This run uses the IHP SG13G2 PDK with a modified .lib file. The gates' delay, capacitance and power values were changed, so the results differ from those of the original IHP SG13G2. The other PDK files (.lef, .gds, wire RC) are unchanged.

[src/rtl/traffic_pkg.sv]
// Shared encodings and helpers for the N-way traffic light controller family.
package traffic_pkg;

  localparam int unsigned LIGHT_W = 3;

  localparam logic [LIGHT_W-1:0] LIGHT_GREEN  = 3'b001;
  localparam logic [LIGHT_W-1:0] LIGHT_YELLOW = 3'b010;
  localparam logic [LIGHT_W-1:0] LIGHT_RED    = 3'b100;

  typedef enum logic [1:0] {
    PH_ALL_RED = 2'd0,
    PH_GREEN   = 2'd1,
    PH_YELLOW  = 2'd2
  } phase_e;

  // Approach index width; a two-way controller still needs one bit.
  function automatic int unsigned idx_width(input int unsigned n);
    return (n <= 2) ? 1 : $clog2(n);
  endfunction

endpackage

[src/rtl/traffic_light_nway_rr_next_sel.sv]
// Combinational round-robin picker: first demanding non-rest approach after cur, else rest road 0.
module rr_next_sel
  import traffic_pkg::*;
#(
  parameter int unsigned NUM_APPROACH = 2,
  parameter int unsigned IDXW         = 1
) (
  input  logic [NUM_APPROACH-1:0] demand_i,
  input  logic [IDXW-1:0]         cur_i,
  output logic [IDXW-1:0]         next_o
);

  logic        found;
  int unsigned cand;

  // The current owner itself is never a candidate; it must yield to the rest road first.
  always_comb begin
    next_o = '0;
    found  = 1'b0;
    cand   = 0;
    for (int unsigned k = 1; k < NUM_APPROACH; k++) begin
      cand = (32'(cur_i) + k) % NUM_APPROACH;
      if (!found && cand != 0 && demand_i[cand]) begin
        next_o = IDXW'(cand);
        found  = 1'b1;
      end
    end
  end

endmodule

[src/rtl/traffic_light_nway.sv]
// N-approach traffic light controller: latched demand, round-robin service, min/max green,
// yellow and all-red clearance. Approach 0 is the rest road.
module traffic_light_nway
  import traffic_pkg::*;
#(
  parameter int unsigned NUM_APPROACH = 2,
  parameter int unsigned T_MIN_GREEN  = 4,
  parameter int unsigned T_MAX_GREEN  = 16,
  parameter int unsigned T_YELLOW     = 2,
  parameter int unsigned T_ALLRED     = 1
) (
  input  logic                                     clk,
  input  logic                                     rst,
  input  logic [NUM_APPROACH-1:0]                  sensor,
  output logic [LIGHT_W*NUM_APPROACH-1:0]          lights,
  output logic [idx_width(NUM_APPROACH)-1:0]       green_idx,
  output logic [1:0]                               phase
);

  localparam int unsigned IDXW  = idx_width(NUM_APPROACH);
  localparam int unsigned TMAXV = (T_MAX_GREEN > T_YELLOW) ?
                                  ((T_MAX_GREEN > T_ALLRED) ? T_MAX_GREEN : T_ALLRED) :
                                  ((T_YELLOW > T_ALLRED) ? T_YELLOW : T_ALLRED);
  localparam int unsigned TW    = $clog2(TMAXV + 1);

  phase_e                          state_q, state_d;
  logic [IDXW-1:0]                 idx_q, idx_d;
  logic [TW-1:0]                   timer_q, timer_d;
  logic [NUM_APPROACH-1:0]         demand_q, demand_d;
  logic [LIGHT_W*NUM_APPROACH-1:0] lights_q, lights_d;
  logic [IDXW-1:0]                 next_idx;
  logic                            owner_sensor;
  logic                            min_done;

  rr_next_sel #(
    .NUM_APPROACH (NUM_APPROACH),
    .IDXW         (IDXW)
  ) u_rr_next_sel (
    .demand_i (demand_q),
    .cur_i    (idx_q),
    .next_o   (next_idx)
  );

  // Next-state, timer, demand latch and light decode.
  always_comb begin
    state_d      = state_q;
    idx_d        = idx_q;
    timer_d      = timer_q;
    demand_d     = demand_q;
    lights_d     = '0;
    owner_sensor = 1'b0;
    min_done     = (timer_q >= TW'(T_MIN_GREEN - 1));

    for (int unsigned i = 0; i < NUM_APPROACH; i++) begin
      if (idx_q == IDXW'(i)) owner_sensor = sensor[i];
    end

    case (state_q)
      PH_ALL_RED: begin
        if (timer_q == TW'(T_ALLRED - 1)) begin
          state_d = PH_GREEN;
          idx_d   = next_idx;
        end
      end
      PH_GREEN: begin
        if (idx_q == '0) begin
          if (min_done && (|demand_q)) state_d = PH_YELLOW;
        end else if ((min_done && !owner_sensor) || (timer_q == TW'(T_MAX_GREEN - 1))) begin
          state_d = PH_YELLOW;
        end
      end
      PH_YELLOW: begin
        if (timer_q == TW'(T_YELLOW - 1)) state_d = PH_ALL_RED;
      end
      default: state_d = PH_ALL_RED;
    endcase

    if (state_d != state_q)    timer_d = '0;
    else if (timer_q != '1)    timer_d = timer_q + TW'(1);

    // Clearing on GREEN entry overrides a same-cycle sensor set.
    for (int unsigned i = 0; i < NUM_APPROACH; i++) begin
      if (state_d == PH_GREEN && state_q != PH_GREEN && idx_d == IDXW'(i))
        demand_d[i] = 1'b0;
      else if (sensor[i] && !(state_q == PH_GREEN && idx_q == IDXW'(i)))
        demand_d[i] = 1'b1;

      lights_d[LIGHT_W*i +: LIGHT_W] = LIGHT_RED;
      if (idx_d == IDXW'(i)) begin
        if (state_d == PH_GREEN)       lights_d[LIGHT_W*i +: LIGHT_W] = LIGHT_GREEN;
        else if (state_d == PH_YELLOW) lights_d[LIGHT_W*i +: LIGHT_W] = LIGHT_YELLOW;
      end
    end
    demand_d[0] = 1'b0;
  end

  always_ff @(posedge clk or posedge rst) begin
    if (rst) begin
      state_q  <= PH_ALL_RED;
      idx_q    <= '0;
      timer_q  <= '0;
      demand_q <= '0;
      lights_q <= {NUM_APPROACH{LIGHT_RED}};
    end else begin
      state_q  <= state_d;
      idx_q    <= idx_d;
      timer_q  <= timer_d;
      demand_q <= demand_d;
      lights_q <= lights_d;
    end
  end

  assign lights    = lights_q;
  assign green_idx = idx_q;
  assign phase     = state_q;

endmodule
[config.mk]
export PLATFORM = ihp-sg13g2
export DESIGN_NAME = traffic_light_nway
export DESIGN_NICKNAME = d
export VERILOG_FILES = /design/src/rtl/traffic_pkg.sv /design/src/rtl/traffic_light_nway_rr_next_sel.sv /design/src/rtl/traffic_light_nway.sv
export SDC_FILE = /design/constraint.sdc
export NUM_CORES = 1
export LEC_CHECK = 0
export BUFFER_PORTS_ARGS = -buffer_cell sg13g2_buf_2
export CAP_MARGIN = 0
export CORE_UTILIZATION = 30
export DETAILED_ROUTE_END_ITERATION = 8
export HOLD_SLACK_MARGIN = 0.12
export LIB_FILES = /design/modified/sg13g2_stdcell_typ_1p20V_25C.lib
export PLACE_DENSITY = 0.47
export SETUP_SLACK_MARGIN = 0.15
export SLEW_MARGIN = 20
export SYNTH_ARGS = -nofsm -noshare
export SYNTH_HDL_FRONTEND = slang
export SYNTH_SLANG_ARGS = --single-unit
export TNS_END_PERCENT = 50
[constraint.sdc]
create_clock -name clk -period 1.3 [get_ports clk]
set_input_delay 0.26 -clock clk [delete_from_list [all_inputs] [get_ports clk]]
set_output_delay 0.26 -clock clk [all_outputs]
set_load 0.005 [all_outputs]
[ihp-sg13g2_excerpts/config.mk]
# Some lines of ihp-sg13g2/config.mk
# The design's config.mk overrides what is set with ?=.
export DONT_USE_CELLS += \
sg13g2_lgcp_1 \
sg13g2_sighold \
sg13g2_slgcp_1 \
sg13g2_dfrbp_2
export CORE_MARGIN ?= 17.5
export PLACE_DENSITY ?= 0.65
export MIN_ROUTING_LAYER    ?= Metal2
export MAX_ROUTING_LAYER    ?= Metal5
[ihp-sg13g2_excerpts/tech.lef]
# Some lines of ihp-sg13g2/lef/sg13g2_tech.lef
LAYER Metal1
  TYPE ROUTING ;
  DIRECTION HORIZONTAL ;
  PITCH 0.42 ;
  WIDTH 0.16 ;
END Metal1
LAYER Metal2
  TYPE ROUTING ;
  DIRECTION VERTICAL ;
  PITCH 0.48 ;
  WIDTH 0.20 ;
END Metal2
LAYER Metal3
  TYPE ROUTING ;
  DIRECTION HORIZONTAL ;
  PITCH 0.42 ;
  WIDTH 0.20 ;
END Metal3
LAYER Metal4
  TYPE ROUTING ;
  DIRECTION VERTICAL ;
  PITCH 0.48 ;
  WIDTH 0.20 ;
END Metal4
LAYER Metal5
  TYPE ROUTING ;
  DIRECTION HORIZONTAL ;
  PITCH 0.42 ;
  WIDTH 0.20 ;
END Metal5
# Some lines of ihp-sg13g2/lef/sg13g2_stdcell.lef
SITE CoreSite
  CLASS CORE ;
  SIZE 0.48 BY 3.78 ;
END CoreSite
[ihp-sg13g2_excerpts/setRC.tcl]
# Some lines of ihp-sg13g2/setRC.tcl
# kohm/um and pF/um, for estimates until the routed wires are extracted.
set_layer_rc -layer Metal2 -resistance 2.53519E-03 -capacitance 1.69121E-04
set_layer_rc -layer Metal3 -resistance 1.54329E-03 -capacitance 1.82832E-04
set_layer_rc -layer Metal4 -resistance 6.31424E-04 -capacitance 1.66454E-04
set_layer_rc -layer Metal5 -resistance 6.84051E-04 -capacitance 8.57431E-05
set_wire_rc -signal -resistance 2.07259E-03 -capacitance 1.73072E-04
set_wire_rc -clock -resistance 2.48603E-03 -capacitance 1.44812E-04
[ihp-sg13g2_excerpts/modified/cells.lib]
/* modified .lib: these are not the original PDK's values */
/* Excerpt of the modified library that the flow read. It holds, for a selection of cell families,
   the type with the most instances after synthesis of the first run. It also covers part of the
   worst setup path after layout of the first run. Delay tables are given for some arcs of that
   path, cut to the rows and columns near its slews and loads. Where several tables fit an arc's
   edges, the slowest sets its delay; tables that set no delay on this path are left out. The other
   tables are samples, cut to their first index points. Everything else is left out. */
/* /design/modified/sg13g2_stdcell_typ_1p20V_25C.lib (modified) */
library (sg13g2_stdcell_typ_1p20V_25C) {
  delay_model : table_lookup;
  capacitive_load_unit (1,pf);
  leakage_power_unit : "1pW";
  time_unit : "1ns";
  voltage_unit : "1V";
  input_threshold_pct_fall : 50;
  input_threshold_pct_rise : 50;
  nom_voltage : 1.2;
  output_threshold_pct_fall : 50;
  output_threshold_pct_rise : 50;
  slew_lower_threshold_pct_fall : 20;
  slew_lower_threshold_pct_rise : 20;
  slew_upper_threshold_pct_fall : 80;
  slew_upper_threshold_pct_rise : 80;
  power_lut_template (POWER_7x7ds1) {
    variable_1 : input_transition_time;
    variable_2 : total_output_net_capacitance;
  }
  lu_table_template (TIMING_DELAY_7x7ds1) {
    variable_1 : input_net_transition;
    variable_2 : total_output_net_capacitance;
  }
  power_lut_template (passive_POWER_7x1ds1) {
    variable_1 : input_transition_time;
  }
  cell (sg13g2_a21oi_1) {
    area : 9.072;
    cell_leakage_power : 203.769;
    pin (Y) {
      direction : "output";
      function : "!((A1*A2)+B1)";
      timing () {
        related_pin : "A1";
        timing_sense : negative_unate;
        timing_type : combinational;
        cell_rise (TIMING_DELAY_7x7ds1) {
          index_1 ("0.0186, 0.0966, 0.174");
          index_2 ("0.001, 0.0234, 0.039");
          values ( \
            "0.027677, 0.105435, 0.158554", \
            "0.0428622, 0.124586, 0.177955", \
            "0.0511746, 0.140687, 0.194735" \
          );
        }
      }
    }
    pin (A1) {
      direction : "input";
      capacitance : 0.0030742;
    }
    pin (A2) {
      direction : "input";
      capacitance : 0.00311048;
    }
    pin (B1) {
      direction : "input";
      capacitance : 0.00293586;
    }
  }
  cell (sg13g2_and2_1) {
    area : 9.072;
    cell_leakage_power : 293.109;
    pin (X) {
      direction : "output";
      function : "(A*B)";
      timing () {
        related_pin : "A";
        timing_sense : positive_unate;
        timing_type : combinational;
        cell_rise (TIMING_DELAY_7x7ds1) {
          index_1 ("0.0186, 0.0966, 0.174");
          index_2 ("0.001, 0.0234, 0.039");
          values ( \
            "0.0702754, 0.143187, 0.189512", \
            "0.104396, 0.17834, 0.224584", \
            "0.126788, 0.201607, 0.248091" \
          );
        }
      }
      internal_power () {
        related_pin : "B";
        rise_power (POWER_7x7ds1) {
          index_1 ("0.0186, 0.0966, 0.174");
          index_2 ("0.001, 0.0234");
          values ( \
            "0.00826413, 0.00868977", \
            "0.0080034, 0.00838443", \
            "0.00795591, 0.00827352" \
          );
        }
      }
    }
    pin (A) {
      direction : "input";
      capacitance : 0.00284767;
    }
    pin (B) {
      direction : "input";
      capacitance : 0.00284045;
    }
  }
  cell (sg13g2_and3_1) {
    area : 12.7008;
    pin (X) {
      direction : "output";
      function : "(A*B*C)";
      timing () {
        related_pin : "B";
        timing_sense : positive_unate;
        timing_type : combinational;
        cell_rise (TIMING_DELAY_7x7ds1) {
          index_1 ("0.0966, 0.174");
          index_2 ("0.001, 0.0234");
          values ( \
            "0.137568, 0.218327", \
            "0.161709, 0.244234" \
          );
        }
      }
    }
    pin (A) {
      direction : "input";
      capacitance : 0.00284001;
    }
    pin (B) {
      direction : "input";
      capacitance : 0.00281614;
    }
    pin (C) {
      direction : "input";
      capacitance : 0.00282518;
    }
  }
  cell (sg13g2_buf_8) {
    area : 23.5872;
    cell_leakage_power : 1052.89;
    pin (X) {
      direction : "output";
      function : "A";
      timing () {
        related_pin : "A";
        timing_sense : positive_unate;
        timing_type : combinational;
        cell_rise (TIMING_DELAY_7x7ds1) {
          index_1 ("0.0186, 0.0966, 0.174");
          index_2 ("0.001, 0.1872");
          values ( \
            "0.0446963, 0.102969", \
            "0.0749428, 0.134156", \
            "0.0946208, 0.155405" \
          );
        }
      }
    }
    pin (A) {
      direction : "input";
      capacitance : 0.00805183;
    }
  }
  cell (sg13g2_dfrbpq_1) {
    area : 48.9888;
    cell_leakage_power : 1363.08;
    pin (Q) {
      direction : "output";
      function : "IQ";
      timing () {
        related_pin : "CLK";
        timing_sense : non_unate;
        timing_type : rising_edge;
        cell_fall (TIMING_DELAY_7x7ds1) {
          index_1 ("0.0186, 0.0966");
          index_2 ("0.0234, 0.039");
          values ( \
            "0.144291, 0.168174", \
            "0.170329, 0.194306" \
          );
        }
      }
    }
    pin (CLK) {
      direction : "input";
      capacitance : 0.00340671;
      internal_power () {
        rise_power (passive_POWER_7x1ds1) {
          index_1 ("0.0186, 0.0966");
          values ( \
            "0.0195528, 0.0188691" \
          );
        }
      }
    }
    pin (D) {
      direction : "input";
      capacitance : 0.00174613;
    }
    pin (RESET_B) {
      direction : "input";
      capacitance : 0.00625659;
    }
    ff (IQ,IQN) {
      clear : "RESET_B'";
      clocked_on : "CLK";
      next_state : "D";
    }
  }
  cell (sg13g2_inv_1) {
    area : 5.4432;
    cell_leakage_power : 86.9444;
    pin (Y) {
      direction : "output";
      function : "!(A)";
      timing () {
        related_pin : "A";
        timing_sense : negative_unate;
        timing_type : combinational;
        cell_rise (TIMING_DELAY_7x7ds1) {
          index_1 ("0.0186, 0.0966, 0.174");
          index_2 ("0.001, 0.0234, 0.039");
          values ( \
            "0.0129558, 0.053485, 0.0807263", \
            "0.025095, 0.0802488, 0.108575", \
            "0.0311594, 0.101449, 0.133079" \
          );
        }
      }
      internal_power () {
        related_pin : "A";
        rise_power (POWER_7x7ds1) {
          index_1 ("0.0186, 0.0966, 0.174");
          index_2 ("0.001, 0.0234, 0.039");
          values ( \
            "0.002232, 0.00287022, 0.00286144", \
            "0.00223134, 0.00251495, 0.00262764", \
            "0.00250106, 0.00243307, 0.00250115" \
          );
        }
      }
    }
    pin (A) {
      direction : "input";
      capacitance : 0.00364166;
    }
  }
  cell (sg13g2_mux2_2) {
    area : 19.9584;
    cell_leakage_power : 442.288;
    pin (X) {
      direction : "output";
      function : "(!S*A0)+(S*A1)";
      timing () {
        related_pin : "S";
        timing_sense : negative_unate;
        timing_type : combinational;
        when : "(A0 * !A1)";
        cell_fall (TIMING_DELAY_7x7ds1) {
          index_1 ("0.0186, 0.0966, 0.174");
          index_2 ("0.001, 0.0468, 0.078");
          values ( \
            "0.123169, 0.183687, 0.212974", \
            "0.148854, 0.209566, 0.238702", \
            "0.16526, 0.225823, 0.255088" \
          );
        }
      }
    }
    pin (A0) {
      direction : "input";
      capacitance : 0.00304929;
    }
    pin (A1) {
      direction : "input";
      capacitance : 0.0031628;
    }
    pin (S) {
      direction : "input";
      capacitance : 0.0055464;
    }
  }
  cell (sg13g2_nand2b_1) {
    area : 9.072;
    cell_leakage_power : 160.772;
    pin (Y) {
      direction : "output";
      function : "!(!A_N*B)";
      timing () {
        related_pin : "A_N";
        timing_sense : positive_unate;
        timing_type : combinational;
        cell_rise (TIMING_DELAY_7x7ds1) {
          index_1 ("0.0186, 0.0966, 0.174");
          index_2 ("0.001, 0.0234, 0.039");
          values ( \
            "0.0437555, 0.0987529, 0.135311", \
            "0.0717705, 0.127247, 0.163962", \
            "0.089439, 0.145423, 0.18208" \
          );
        }
      }
    }
    pin (A_N) {
      direction : "input";
      capacitance : 0.00190585;
    }
    pin (B) {
      direction : "input";
      capacitance : 0.00257156;
    }
  }
  cell (sg13g2_nor2_1) {
    area : 7.2576;
    cell_leakage_power : 116.093;
    pin (Y) {
      direction : "output";
      function : "!(A+B)";
    }
    pin (A) {
      direction : "input";
      capacitance : 0.00270621;
    }
    pin (B) {
      direction : "input";
      capacitance : 0.00259796;
    }
  }
  cell (sg13g2_nor3_2) {
    area : 16.3296;
    pin (Y) {
      direction : "output";
      function : "!(A+B+C)";
      timing () {
        related_pin : "A";
        timing_sense : negative_unate;
        timing_type : combinational;
        cell_rise (TIMING_DELAY_7x7ds1) {
          index_1 ("0.0186, 0.0966");
          index_2 ("0.001, 0.0468");
          values ( \
            "0.0572527, 0.225101", \
            "0.0778101, 0.247534" \
          );
        }
      }
    }
    pin (A) {
      direction : "input";
      capacitance : 0.00512612;
    }
    pin (B) {
      direction : "input";
      capacitance : 0.0051191;
    }
    pin (C) {
      direction : "input";
      capacitance : 0.00495895;
    }
  }
  cell (sg13g2_o21ai_1) {
    area : 9.072;
    cell_leakage_power : 168.431;
    pin (Y) {
      direction : "output";
      function : "!((A1+A2)*B1)";
      timing () {
        related_pin : "A1";
        timing_sense : negative_unate;
        timing_type : combinational;
        cell_rise (TIMING_DELAY_7x7ds1) {
          index_1 ("0.0186, 0.0966");
          index_2 ("0.001, 0.0234, 0.039");
          values ( \
            "0.0634994, 0.212446, 0.314435", \
            "0.0905809, 0.24323, 0.345488" \
          );
        }
      }
    }
    pin (A1) {
      direction : "input";
      capacitance : 0.00367499;
    }
    pin (A2) {
      direction : "input";
      capacitance : 0.00364125;
    }
    pin (B1) {
      direction : "input";
      capacitance : 0.0034985;
    }
  }
}
Results with the modified .lib:
Word level (Yosys, flattened, before mapping)
Index checks and enable logic that the tools add are counted.
{ "word_totals": {"inputBits": 4, "elab_cells": 52, "register_bits": 15, "output_inout_bits": 9} }
{ "classes": {"magnitude_cmp": 2, "n_addsub": 2, "eq_ne": 9, "reduce_logical": 14, "muxes": 20} }
{ "ops": {"columns": ["operator", "n"], "rows": [
  ["3-bit two-way mux", 4],
  ["2-bit two-way mux", 5],
  ["5-bit two-way mux", 2],
  ["1-bit two-way mux", 8],
  ["1-bit logical AND", 7],
  ["2-bit one-hot mux with 3 select lines", 1],
  ["5-bit by 1-bit adder with 5-bit output, second input constant", 1],
  ["5-bit by 1-bit equality test with 1-bit output, second input constant", 1],
  ["5-bit by 4-bit equality test with 1-bit output, second input constant", 1],
  ["5-bit by 2-bit >= comparator with 1-bit output, second input constant", 1],
  ["5-bit zero test", 1],
  ["5-bit != test, second input constant", 1],
  ["2-bit by 1-bit equality test with 1-bit output, second input constant", 2],
  ["2-bit equality test, second input constant", 2],
  ["2-bit nonzero test", 2],
  ["1-bit zero test", 2],
  ["2-bit zero test", 1],
  ["1-bit by 2-bit less-than comparator with 1-bit output, second input constant", 1],
  ["2-bit by 1-bit != test with 1-bit output, second input constant", 1],
  ["2-bit != test", 1],
  ["1-bit adder, second input constant", 1],
  ["1-bit logical OR", 1]
]} }

Longest topological paths before layout
Gate-level depths: netlist of the first run.
{ "logic_depth": {"ltp_word": 11, "depth_mapped": 6, "mapped_depth_nobuf": 5} }

Hierarchy
Synthesis of the first run repeated with hierarchy kept, for this count alone.
{ "unflattened": {"hier_cells": 77, "hier_area_um2": 1319.0} }
{ "by_module_without_submodules": {"columns": ["mod", "n_inst", "area_per_inst_um2", "cells_each"], "rows": [
  ["traffic_light_nway", 1, 1306.3, 76],
  ["rr_next_sel", 1, 12.7, 1]
]} }

Least setup slack after synthesis of the first run
No wires, ideal clock.
{ "synth_path": {"path_type": "register to register", "start": "reg timer_q[2]", "end": "reg lights_q[3] (netlist: lights[3])", "setup_time_ps": 81, "n_path_buf": 0, "arrival_ps": 699, "synth_period_minus_slack_ps": 780, "setup_slack_ps": 520, "stages_incl_launch_ff": 6, "path_cell_list": "dfrbpq_1 -> nor3_2 -> and3_1 -> mux2_2 -> inv_1 -> and2_1"} }
{ "synth_lines": {"columns": ["element", "line_no", "text"], "rows": [
  ["start, declared", "traffic_light_nway.sv:28", "logic [TW-1:0] timer_q, timer_d;"],
  ["start signal, assigned", "traffic_light_nway.sv:107", "timer_q <= timer_d;"],
  ["5-bit zero test", "traffic_light_nway.sv:60", "if (timer_q == TW'(T_ALLRED - 1)) begin"],
  ["1-bit two-way mux", "traffic_light_nway.sv:60", null],
  ["1-bit two-way mux", "traffic_light_nway.sv:58", "case (state_q)"],
  ["net idx_d", "traffic_light_nway.sv:27", "logic [IDXW-1:0] idx_q, idx_d;"],
  ["3-bit two-way mux", "traffic_light_nway.sv:89", "if (idx_d == IDXW'(i)) begin"],
  ["net lights_d[3]", "traffic_light_nway.sv:30", "logic [LIGHT_W*NUM_APPROACH-1:0] lights_q, lights_d;"],
  ["end signal, assigned", "traffic_light_nway.sv:103", "lights_q <= {NUM_APPROACH{LIGHT_RED}};"],
  ["end signal, assigned", "traffic_light_nway.sv:109", "lights_q <= lights_d;"],
  ["end, declared", "traffic_light_nway.sv:30", null]
]} }
The timed path passes the listed nets, and every way through them passes these cells.
A chain may end at the register's enable or synchronous reset.

Final worst setup path of the first run
Same ends and word-level chain as after synthesis.

The excerpt's cells in the synthesized netlist of the first run
{ "synth_cell_usage": {"columns": ["lib_cell", "n", "total_area_um2"], "rows": [
  ["dfrbpq_1", 15, 734.8],
  ["and2_1", 10, 90.7],
  ["inv_1", 10, 54.4],
  ["a21oi_1", 6, 54.4],
  ["nor2_1", 6, 43.5],
  ["nand2b_1", 5, 45.4],
  ["o21ai_1", 5, 45.4],
  ["nor3_2", 2, 32.7],
  ["buf_8", 1, 23.6],
  ["mux2_2", 1, 20.0],
  ["and3_1", 1, 12.7],
  ["types not in the excerpt (9)", 16, 166.8],
  ["all cells", 78, 1324.4]
]} }

Slew, load and delay along the final worst setup path of the first run
Extracted parasitics: loads include the wires, and delays are computed at the effective capacitance, not at the whole load.
{ "layout_path_start": {"path_type": "register to register", "launch_clk_at_ns": 0.1430} }
{ "layout_path_arcs": {"columns": ["lib_cell", "pins", "edges", "input_wire_delay_ns", "input_transition_ns", "load_cap_pF", "arc_delay_ns", "t_out_ns"], "rows": [
  ["dfrbpq_1", "CLK->Q", "rise->fall", 0.0000, 0.0433, 0.0310, 0.1639, 0.3069],
  ["nor3_2", "A->Y", "fall->rise", 0.0004, 0.0695, 0.0250, 0.1590, 0.4663],
  ["and3_1", "B->X", "rise->rise", 0.0002, 0.1535, 0.0120, 0.1958, 0.6623],
  ["mux2_2", "S->X", "rise->fall", 0.0000, 0.0706, 0.0180, 0.1627, 0.8250],
  ["inv_1", "A->Y", "fall->rise", 0.0003, 0.0446, 0.0132, 0.0417, 0.8670],
  ["and2_1", "A->X", "rise->rise", 0.0001, 0.0404, 0.0039, 0.0893, 0.9565]
]} }
{ "layout_capture": {"arrival_ns": 0.9566, "required_ns": 1.3617, "setup_slack_ns": 0.4051} }

Results with the modified .lib:
==> metrics, run 1 <==
worst slew pin tran 0.205 ns; clock buffer count from CTS 5; vias in the first global route 607; initial antenna violation count 0; post-CTS setup buffers 0; hold crit path type reg2reg; Final min period 0.895 ns; Slew HR 91.8%; yosys warns 1; most frequent cells in the layout 16 x buf_2, 15 x dfrbpq_1, 10 x and2_1, 10 x inv_1; crit-path cells nor3_2 > and3_1 > mux2_2 > inv_1 > and2_1; First-pass DRT Iterations 4; Max Cap Viol 0; die area 10300 sq um; pin count of the biggest net entering global routing 9; CTS tree done; DRT Wirelength 2170 um; worst hold path depth 2; initial core utilization 31.3%; n_taps 0; wire length per cell 22.4 um; VDD IR max 0.0124 V; RD Place Congestion 0.456; number of remaining DRC errors 0; fin nets 102; Area contributors post-synth dfrbpq_1 55%, and2_1 6.8%, inv_1 4.1%, a21oi_1 4.1%, nand2b_1 3.4%; dpl ws 0.417 ns; commonest non-fill, non-tap cell in the layout buf_2; syn avg cell area 17.0 sq um; crit path capture type flip-flop; Cells after DPL 91; share of cells above drive strength 1 20.6%; first-pass GRT wire length 3740 um; critical path class reg2reg; die height 101 um; reg2reg path depth 5; Distinct cells, synth 20; Final period util 68.8%; Yosys reg bits 15; crit start category flip-flop; data required time of the worst path 1.36 ns; insertion delay to the later sink of the worst-skew pair 0.14 ns; CP Data Arrival Time 0.96 ns; final worst slack 0.405 ns; Mapped Cells 78; RSZ-0062 raised after global routing false; top cell type by total area after synthesis dfrbpq_1; hold_buf cts 0; post-DP HPWL 1650 um; clk sinks 15; DRT antenna net count 0; GRT Util Overall 3.42%; io pins 13; post_cts resized 0; mapped cell area 1320 sq um; Placement Rows 17; Synth top area share 55.5%; crit path max fanout 7; Clock Tree Root buf_2; vias per std cell 5.65; final number of max-transition violations 0; Worst path slowest cell and3_1; diodes inserted 0; pwr/cell area 1790 nW/um^2; die width 101 um; gr ovfl total 0; Area Growth Syn to Fin 11.9%; vias after detailed routing 548; htree depth 2; PortBufs 11; Worst Skew 0.00336 ns; synthesized net count 82; Hold Fails Final Rpt 0; P_leak 377 nW; max-fanout violation count 0; f_max 1.12 GHz; Fin Setup TNS 0 ns; Final Setup Violations 0; Seq/Total Area, Yosys 55.5%; status finished clean; largest stage delay on the critical path 0.20 ns; clock slew at reported path FFs 0.04 ns; DRT iter0 DRCs 27; maximum clock path buffer count 2; final non-filler cell total 97; Core Area 4230 sq um
path summary, 6_finish.rpt:
kind / start / to / slack [ns]
worst max-delay path: timer_q[2]$_DFFE_PP0P_ / lights[3]$_DFF_PP0_ / 0.41
min in group asynchronous: rst / timer_q[0]$_DFFE_PP0P_ / 0.37
worst min-delay path: demand_q[1]$_DFFE_PP0P_ / demand_q[1]$_DFFE_PP0P_ / 0.20
max in group asynchronous: rst / demand_q[1]$_DFFE_PP0P_ / 0.69
worst max register to register: timer_q[2]$_DFFE_PP0P_ / lights[3]$_DFF_PP0_ / 0.41
worst min register to register: demand_q[1]$_DFFE_PP0P_ / demand_q[1]$_DFFE_PP0P_ / 0.20
Yosys cell counts:
cell type	number
buf_8	1
nand2_1	2
a21oi_1	6
and3_1	1
nor2b_1	1
nor4_1	1
a221oi_1	2
dfrbpq_1	15
nand4_1	1
mux2_2	1
and2_1	10
o21ai_1	5
inv_1	10
a22oi_1	2
nor2_1	6
nand3_1	2
nand2b_1	5
nor3_2	2
a21o_1	2
nor3_1	3
report_power, final:
group / switching [mW] / internal [mW]
clock: 0.113 / 0.174
combinational: 0.314 / 0.395
sequential: 0.0968 / 1.56
total: 0.524 / 2.13
through the flow:
step	hold WS (ns)	util (%)	total power, mW	area (sq um)
final	0.197	35.1	2.66	1480
after global routing	0.207	35.1	2.80	1480
after CTS	0.198	35.1	2.69	1480
after detailed placement	0.191	33.7	2.40	1420
after global placement	0.187	33.7	2.40	1420
after floorplan	0.179	-	2.20	1320
critical path: cells and delay by family (launching register included):
family | cells | cell delay (ns)
muxes | 1 | 0.16
and+or+nand+nor | 3 | 0.45
buffers and inverters | 1 | 0.04
DFF | 1 | 0.16
cells by family after synthesis:
group / after synthesis / share of synthesized area [%]
and+or+nand+nor: 34 / 23.8
AOI/OAI and AO/OA: 17 / 13.3
DFF: 15 / 55.5
buffers and inverters: 11 / 5.89
muxes: 1 / 1.51
state kept, by name, summed over array words and instances (netlist names):
name	count
green_idx	1
lights	6
demand_q	1
phase	2
timer_q	5
final cells by class:
class | instances | area (sq um)
multi-input cells | 52 | 512
flip-flops and latches | 15 | 735
fillers | 287 | 2740
clock buffers | 6 | 59.9
inverters | 10 | 54.4
repair buffers | 14 | 122
layer usage:
layer   global-route usage (%)  wire (um)
Metal2                    9.39       1190
Metal4                       0         52
Metal3                    4.92        928
Metal5                       0          0
(Power assumes the default switching activity.)
==> inputs of run 2 (changes only) <==
Settings changed: ABC_AREA from default to 1, PLACE_DENSITY 0.47 to 0.49.
Clock period 1.3 ns to 0.8 ns, I/O delays scaled along.
Results with the modified .lib:
==> metrics, run 2 <==
status finished clean (unchanged); crit path max fanout 4 (was 7); P_leak 324 nW (was 377 nW); pin count of the biggest net entering global routing 9 (unchanged); crit start category flip-flop (unchanged); final number of max-transition violations 0 (unchanged); Routed Metal2 length 1180 um (was 1190 um); number of remaining DRC errors 0 (unchanged); Metal3 Wirelength 867 um (was 928 um); RSZ-0062 raised after global routing true (was false); hold crit path type in2reg (was reg2reg); maximum clock path buffer count 2 (unchanged); initial antenna violation count 0 (unchanged); top cell type by total area after synthesis dfrbpq_1 (unchanged); Placement Rows 16 (was 17); CP Data Arrival Time 0.68 ns (was 0.96 ns); hold_buf cts 0 (unchanged); clock slew at reported path FFs 0.05 ns (was 0.04 ns); clock buffer count from CTS 5 (unchanged); diodes inserted 0 (unchanged); wire length per cell 19.6 um (was 22.4 um); die width 100 um (was 101 um); Top Layer Used Metal4 (unchanged); gr ovfl total 0 (unchanged); fin nets 112 (was 102); RD Place Congestion 0.440 (was 0.456); Post-synth top cells 15 x dfrbpq_1, 14 x inv_1, 13 x a21oi_1, 10 x nor2_1, 7 x nand2_1 (was 15 x dfrbpq_1, 10 x and2_1, 10 x inv_1, 6 x a21oi_1, 6 x nor2_1); crit path capture type flip-flop (unchanged); die height 100 um (was 101 um); Max Cap Viol 0 (unchanged); mapped cell area 1280 sq um (was 1320 sq um); most numerous cell in the Yosys netlist dfrbpq_1 (unchanged); reg2reg path depth 7 (was 5); Hold Fails Final Rpt 0 (unchanged); insertion delay to the later sink of the worst-skew pair 0.15 ns (was 0.14 ns); die area 10100 sq um (was 10300 sq um); pwr/cell area 2770 nW/um^2 (was 1790 nW/um^2); dpl ws 0.117 ns (was 0.417 ns); Yosys reg bits 15 (unchanged); storage element area 742 sq um (was 735 sq um); VDD IR max 0.00927 V (was 0.0124 V); Final period util 77.4% (was 68.8%); Mapped Cells 80 (was 78); first-pass GRT wire length 2890 um (was 3740 um); commonest non-fill, non-tap cell in the layout buf_2 (unchanged); DRT Wirelength 2100 um (was 2170 um); Fin Setup TNS 0 ns (unchanged); Distinct cells, synth 15 (was 20); DRT iter0 DRCs 62 (was 27); # fillers 269 (was 287); io pins 13 (unchanged); post-DP HPWL 1450 um (was 1650 um); worst slew pin tran 0.180 ns (was 0.205 ns); Clock Tree Root buf_2 (unchanged); share of cells above drive strength 1 36.4% (was 20.6%); number of flip-flops in the largest register 6 (unchanged); yosys warns 1 (unchanged); PortBufs 11 (unchanged); Final Setup Violations 0 (unchanged); synthesized net count 84 (was 82); worst hold path depth 3 (was 2); initial core utilization 32.7% (was 31.3%); vias in the first global route 495 (was 607); Synth top area share 57.3% (was 55.5%); CTS tree done (unchanged); Metal4 WL post-DR 50 um (was 52 um); GRT Util Overall 2.94% (was 3.42%); multi-input combinational cell area 484 sq um (was 512 sq um); clk sinks 15 (unchanged); critical path class reg2reg (unchanged); Core Area 3920 sq um (was 4230 sq um); syn avg cell area 16.0 sq um (was 17.0 sq um); f_max 1.61 GHz (was 1.12 GHz); Seq/Total Area, Yosys 57.3% (was 55.5%); First-pass DRT Iterations 4 (unchanged); vias per std cell 5.21 (was 5.65); Area contributors post-synth dfrbpq_1 57%, a21oi_1 9.2%, inv_1 5.9%, nor2_1 5.7%, nand2_1 4.0% (was dfrbpq_1 55%, and2_1 6.8%, inv_1 4.1%, a21oi_1 4.1%, nand2b_1 3.4%); max-fanout violation count 0 (unchanged); Worst Skew 0.00956 ns (was 0.00336 ns); Area Growth Syn to Fin 21.6% (was 11.9%); DRT antenna net count 0 (unchanged); vias after detailed routing 558 (was 548); final worst slack 0.181 ns (was 0.405 ns); data required time of the worst path 0.86 ns (was 1.36 ns); n_taps 0 (unchanged); most frequent cells in the layout 16 x buf_2, 13 x inv_1, 12 x a21oi_1 (was 16 x buf_2, 15 x dfrbpq_1, 10 x and2_1, 10 x inv_1); Final min period 0.619 ns (was 0.895 ns); ys flop type dfrbpq_1 (unchanged); Slew HR 92.8% (was 91.8%); htree depth 2 (unchanged)
-- run 2: changes by cell type after synthesis, sizes merged, moves of 2 or more --
cell | previous run | this run
a21o | 2 | 0
a21oi | 6 | 13
a221oi | 2 | 0
and2 | 10 | 0
inv | 10 | 15
nand2 | 2 | 11
nand2b | 5 | 0
nor2 | 6 | 14
nor2b | 1 | 3
nor3 | 5 | 2
o21ai | 5 | 1
xnor2 | 0 | 2
-- run 2: where the power goes --
group          internal [mW]  total, mW  switching, mW
Sequential              2.54       2.67          0.124
Clock                  0.283      0.477          0.194
Combinational          0.643       1.18          0.535
Total                   3.47       4.32          0.852
-- run 2: kinds of logic after synthesis --
kind of cell / share of synthesized area, %
compound gates: 10.7
flops: 57.3
xor+xnor: 2.26
buf+inv: 6.51
simple gates: 23.2
-- run 2: path summary, 6_finish.rpt --
check                                         from                      end  slack, ns
min                                      sensor[1]  demand_q[1]$_DFFE_PP0P_       0.16
max                         timer_q[2]$_DFFE_PP0P_      lights[3]$_DFF_PP0_       0.18
min in group asynchronous                      rst   timer_q[4]$_DFFE_PP0P_       0.29
max reg2reg                 timer_q[2]$_DFFE_PP0P_      lights[3]$_DFF_PP0_       0.18
max in group asynchronous                      rst      lights[5]$_DFF_PP1_       0.40
min reg2reg                demand_q[1]$_DFFE_PP0P_  demand_q[1]$_DFFE_PP0P_       0.19
-- run 2: timing repair --
| action | CTS | global route |
|---|---|---|
| setup buffers | 0 | 9 |
| setup endpoints to repair | 6 | 12 |
| gates resized for setup | 2 | 8 |
| cloned | 0 | 0 |
| pin swaps | 0 | 7 |
-- run 2: cell type report --
type,instances,area share [%]
flip-flops and latches,15,47.6
multi-input cells,50,31.0
clock buffers,6,3.84
inverters,15,5.47
repair buffers,21,12.1
-- run 2: critical path, stage by stage (launching register included) --
cell and delay (ns):
dfrbpq_2 0.14, nor3_2 0.09, nand2_2 0.06, nor2_2 0.08, nand2_2 0.07, inv_2 0.02, nor2_2 0.03, nor2_1 0.04
-- run 2: metrics by stage --
stage | hold slack [ns] | power, mW | cells | utilization, % | area [sq um]
after floorplan | 0.174 | 3.38 | 80 | - | 1280
after global placement | 0.183 | 3.72 | 92 | 35.9 | 1410
after detailed placement | 0.184 | 3.72 | 92 | 35.9 | 1410
after CTS | 0.155 | 4.22 | 98 | 37.6 | 1480
after global routing | 0.153 | 4.51 | 107 | 39.8 | 1560
final | 0.161 | 4.32 | 107 | 39.8 | 1560
-- run 2: routing by layer --
| layer | GRT usage [%] | vias up |
|---|---|---|
| Metal1 | - | 316 |
| Metal2 | 8.01 | 234 |
| Metal3 | 4.22 | 8 |
| Metal4 | 0 | 0 |
| Metal5 | 0 | - |
==> inputs of run 3 (changes only) <==
Settings changed: PLACE_DENSITY 0.49 to 0.47.
Results with the modified .lib:
==> metrics, run 3 (synthesis gave the netlist of run 2 again) <==
critical path class reg2reg (unchanged); PortBufs 11 (unchanged); RD Place Congestion 0.451 (was 0.440); pwr/cell area 2810 nW/um^2 (was 2770 nW/um^2); vias per std cell 5.14 (was 5.21); DRT iter0 DRCs 44 (was 62); CTS tree done (unchanged); insertion delay to the later sink of the worst-skew pair 0.15 ns (about the same); commonest non-fill, non-tap cell in the layout buf_2 (unchanged); GRT Util Overall 3.34% (was 2.94%); P_leak 332 nW (was 324 nW); initial antenna violation count 0 (unchanged); critical path's most frequent cell nand2_2; Hold Fails Final Rpt 0 (unchanged); largest stage delay on the critical path 0.14 ns (about the same); maximum clock path buffer count 2 (unchanged); worst hold path depth 3 (unchanged); first-pass GRT wire length 3310 um (was 2890 um); gr ovfl total 0 (unchanged); most frequent cells in the layout 16 x buf_2, 13 x inv_1, 12 x dfrbpq_1 (was 16 x buf_2, 13 x inv_1, 12 x a21oi_1); hold crit path type in2reg (unchanged); crit path max fanout 4 (unchanged); vias after detailed routing 535 (was 558); Area Growth Syn to Fin 20.2% (was 21.6%); share of cells above drive strength 1 37.5% (was 36.4%); number of flip-flops in the largest register 6 (unchanged); Clock Tree Root buf_2 (unchanged); cell family with most CP delay simple AND/OR/NAND/NOR gates (unchanged); hold_buf cts 0 (unchanged); R2R Setup Slk 0.18 ns (about the same); worst reg2reg path startpoint timer_q[3]$_DFFE_PP0P_ (was timer_q[2]$_DFFE_PP0P_); Fin Setup TNS 0 ns (unchanged); crit start category flip-flop (unchanged); First-pass DRT Iterations 3 (was 4); f_max 1.61 GHz (about the same); Worst path slowest cell dfrbpq_2 (unchanged); vias in the first global route 570 (was 495); Final period util 77.8% (was 77.4%); Hold Path Origin sensor[1] (unchanged); Slew HR 93.6% (was 92.8%); CP bufs+invs 1 (unchanged); CP Data Arrival Time 0.69 ns (was 0.68 ns); Max Cap Viol 0 (unchanged); DRT antenna net count 0 (unchanged); die area 10100 sq um (unchanged); DRT Wirelength 2030 um (was 2100 um); status finished clean (unchanged); Hold Path End demand_q[1]$_DFFE_PP0P_ (unchanged); VDD IR max 0.0123 V (was 0.00927 V); crit-path cells nor3_2 > nand2_2 > nor2_2 > nand2_2 > nand2_2 > buf_1 (was nor3_2 > nand2_2 > nor2_2 > nand2_2 > inv_2 > nor2_2 > nor2_1); max-fanout violation count 0 (unchanged); worst slew pin tran 0.160 ns (was 0.180 ns); Final min period 0.623 ns (was 0.619 ns); Placement Rows 16 (unchanged); Worst Skew 0.00620 ns (was 0.00956 ns); Core Util, Final 39.4% (was 39.8%); io pins 13 (unchanged); capturing point of the worst reg2reg path green_idx$_DFF_PP0_ (was lights[3]$_DFF_PP0_); Final Setup Violations 0 (unchanged); final number of max-transition violations 0 (unchanged); crit path capture type flip-flop (unchanged); htree depth 2 (unchanged); post-DP HPWL 1460 um (was 1450 um); RSZ-0062 raised after global routing true (unchanged); Pwr Total 4.34 mW (was 4.32 mW); data required time of the worst path 0.87 ns (was 0.86 ns); clock buffer count from CTS 5 (unchanged); n_taps 0 (unchanged); initial core utilization 32.7% (unchanged); number of remaining DRC errors 0 (unchanged); multi-input combinational cell area 490 sq um (was 484 sq um); hold_ws 0.160 ns (was 0.161 ns); storage element area 740 sq um (was 742 sq um); reg2reg path depth 6 (was 7); # fillers 259 (was 269); Post-DP Area 1410 sq um (unchanged); pin count of the biggest net entering global routing 9 (unchanged); die width 100 um (unchanged); Core Area 3920 sq um (unchanged); wire length per cell 19.5 um (was 19.6 um); diodes inserted 0 (unchanged); die height 100 um (unchanged); clk sinks 15 (unchanged); clock slew at reported path FFs 0.05 ns (about the same); post-route cell area 1540 sq um (was 1560 sq um); fin nets 109 (was 112)
run 3: cell count changes in the layout (fill, tap and decap cells not counted):
cell	previous run	this run
dfrbpq_2	4	3
a21oi_1	12	11
dfrbpq_1	11	12
buf_1	9	6
a21oi_2	1	2
run 3: repair_timing:
item / in CTS / in global routing
setup endpoints to repair: 8 / 14
gates cloned: 0 / 0
setup buffers: 0 / 6
pin swaps: 0 / 7
gates resized for setup: 2 / 8
run 3: through the flow:
| step | std cells | setup WS [ns] |
|---|---|---|
| finish | 104 | 0.177 |
| global placement | 92 | 0.128 |
| detailed placement | 92 | 0.115 |
| global route | 104 | 0.121 |
| CTS | 98 | 0.147 |
| floorplan | 80 | 0.237 |
run 3: area by class of cell:
| cell class | instances | area share [%] |
|---|---|---|
| sequential | 15 | 48.0 |
| multi-input combinational | 50 | 31.8 |
| clock buffer | 6 | 3.88 |
| timing repair buffer | 18 | 10.8 |
| inverter | 15 | 5.53 |
run 3: worst max path at each step:
stage                                       from                      to  slack, ns  cells after the start
after floorplan           timer_q[0]$_DFFE_PP0P_     lights[2]$_DFF_PP1_       0.24                      5
after global placement                 sensor[1]     lights[1]$_DFF_PP0_       0.13                      8
after detailed placement  timer_q[0]$_DFFE_PP0P_     lights[0]$_DFF_PP0_       0.11                      5
after CTS                 timer_q[1]$_DFFE_PP0P_  timer_q[2]$_DFFE_PP0P_       0.15                      5
after global routing      timer_q[3]$_DFFE_PP0P_     green_idx$_DFF_PP0_       0.12                      7
final                     timer_q[3]$_DFFE_PP0P_     green_idx$_DFF_PP0_       0.18                      6
run 3: metal layers:
layer	vias up	track usage (%)	wire, um
Metal5	-	0	0
Metal2	224	8.61	1120
Metal4	0	0	3
Metal3	4	5.16	906
Metal1	307	-	-
run 3: worst register-to-register path, stage delays in order (launching register included):
cell and delay [ns]:
dfrbpq_2 0.14, nor3_2 0.10, nand2_2 0.06, nor2_2 0.07
nand2_2 0.07, nand2_2 0.05, buf_1 0.05
run 3: report_power, final:
| group | total, mW | switching (mW) | internal [mW] |
|---|---|---|---|
| sequential | 2.67 | 0.121 | 2.54 |
| combinational | 1.20 | 0.537 | 0.667 |
| clock | 0.471 | 0.188 | 0.282 |
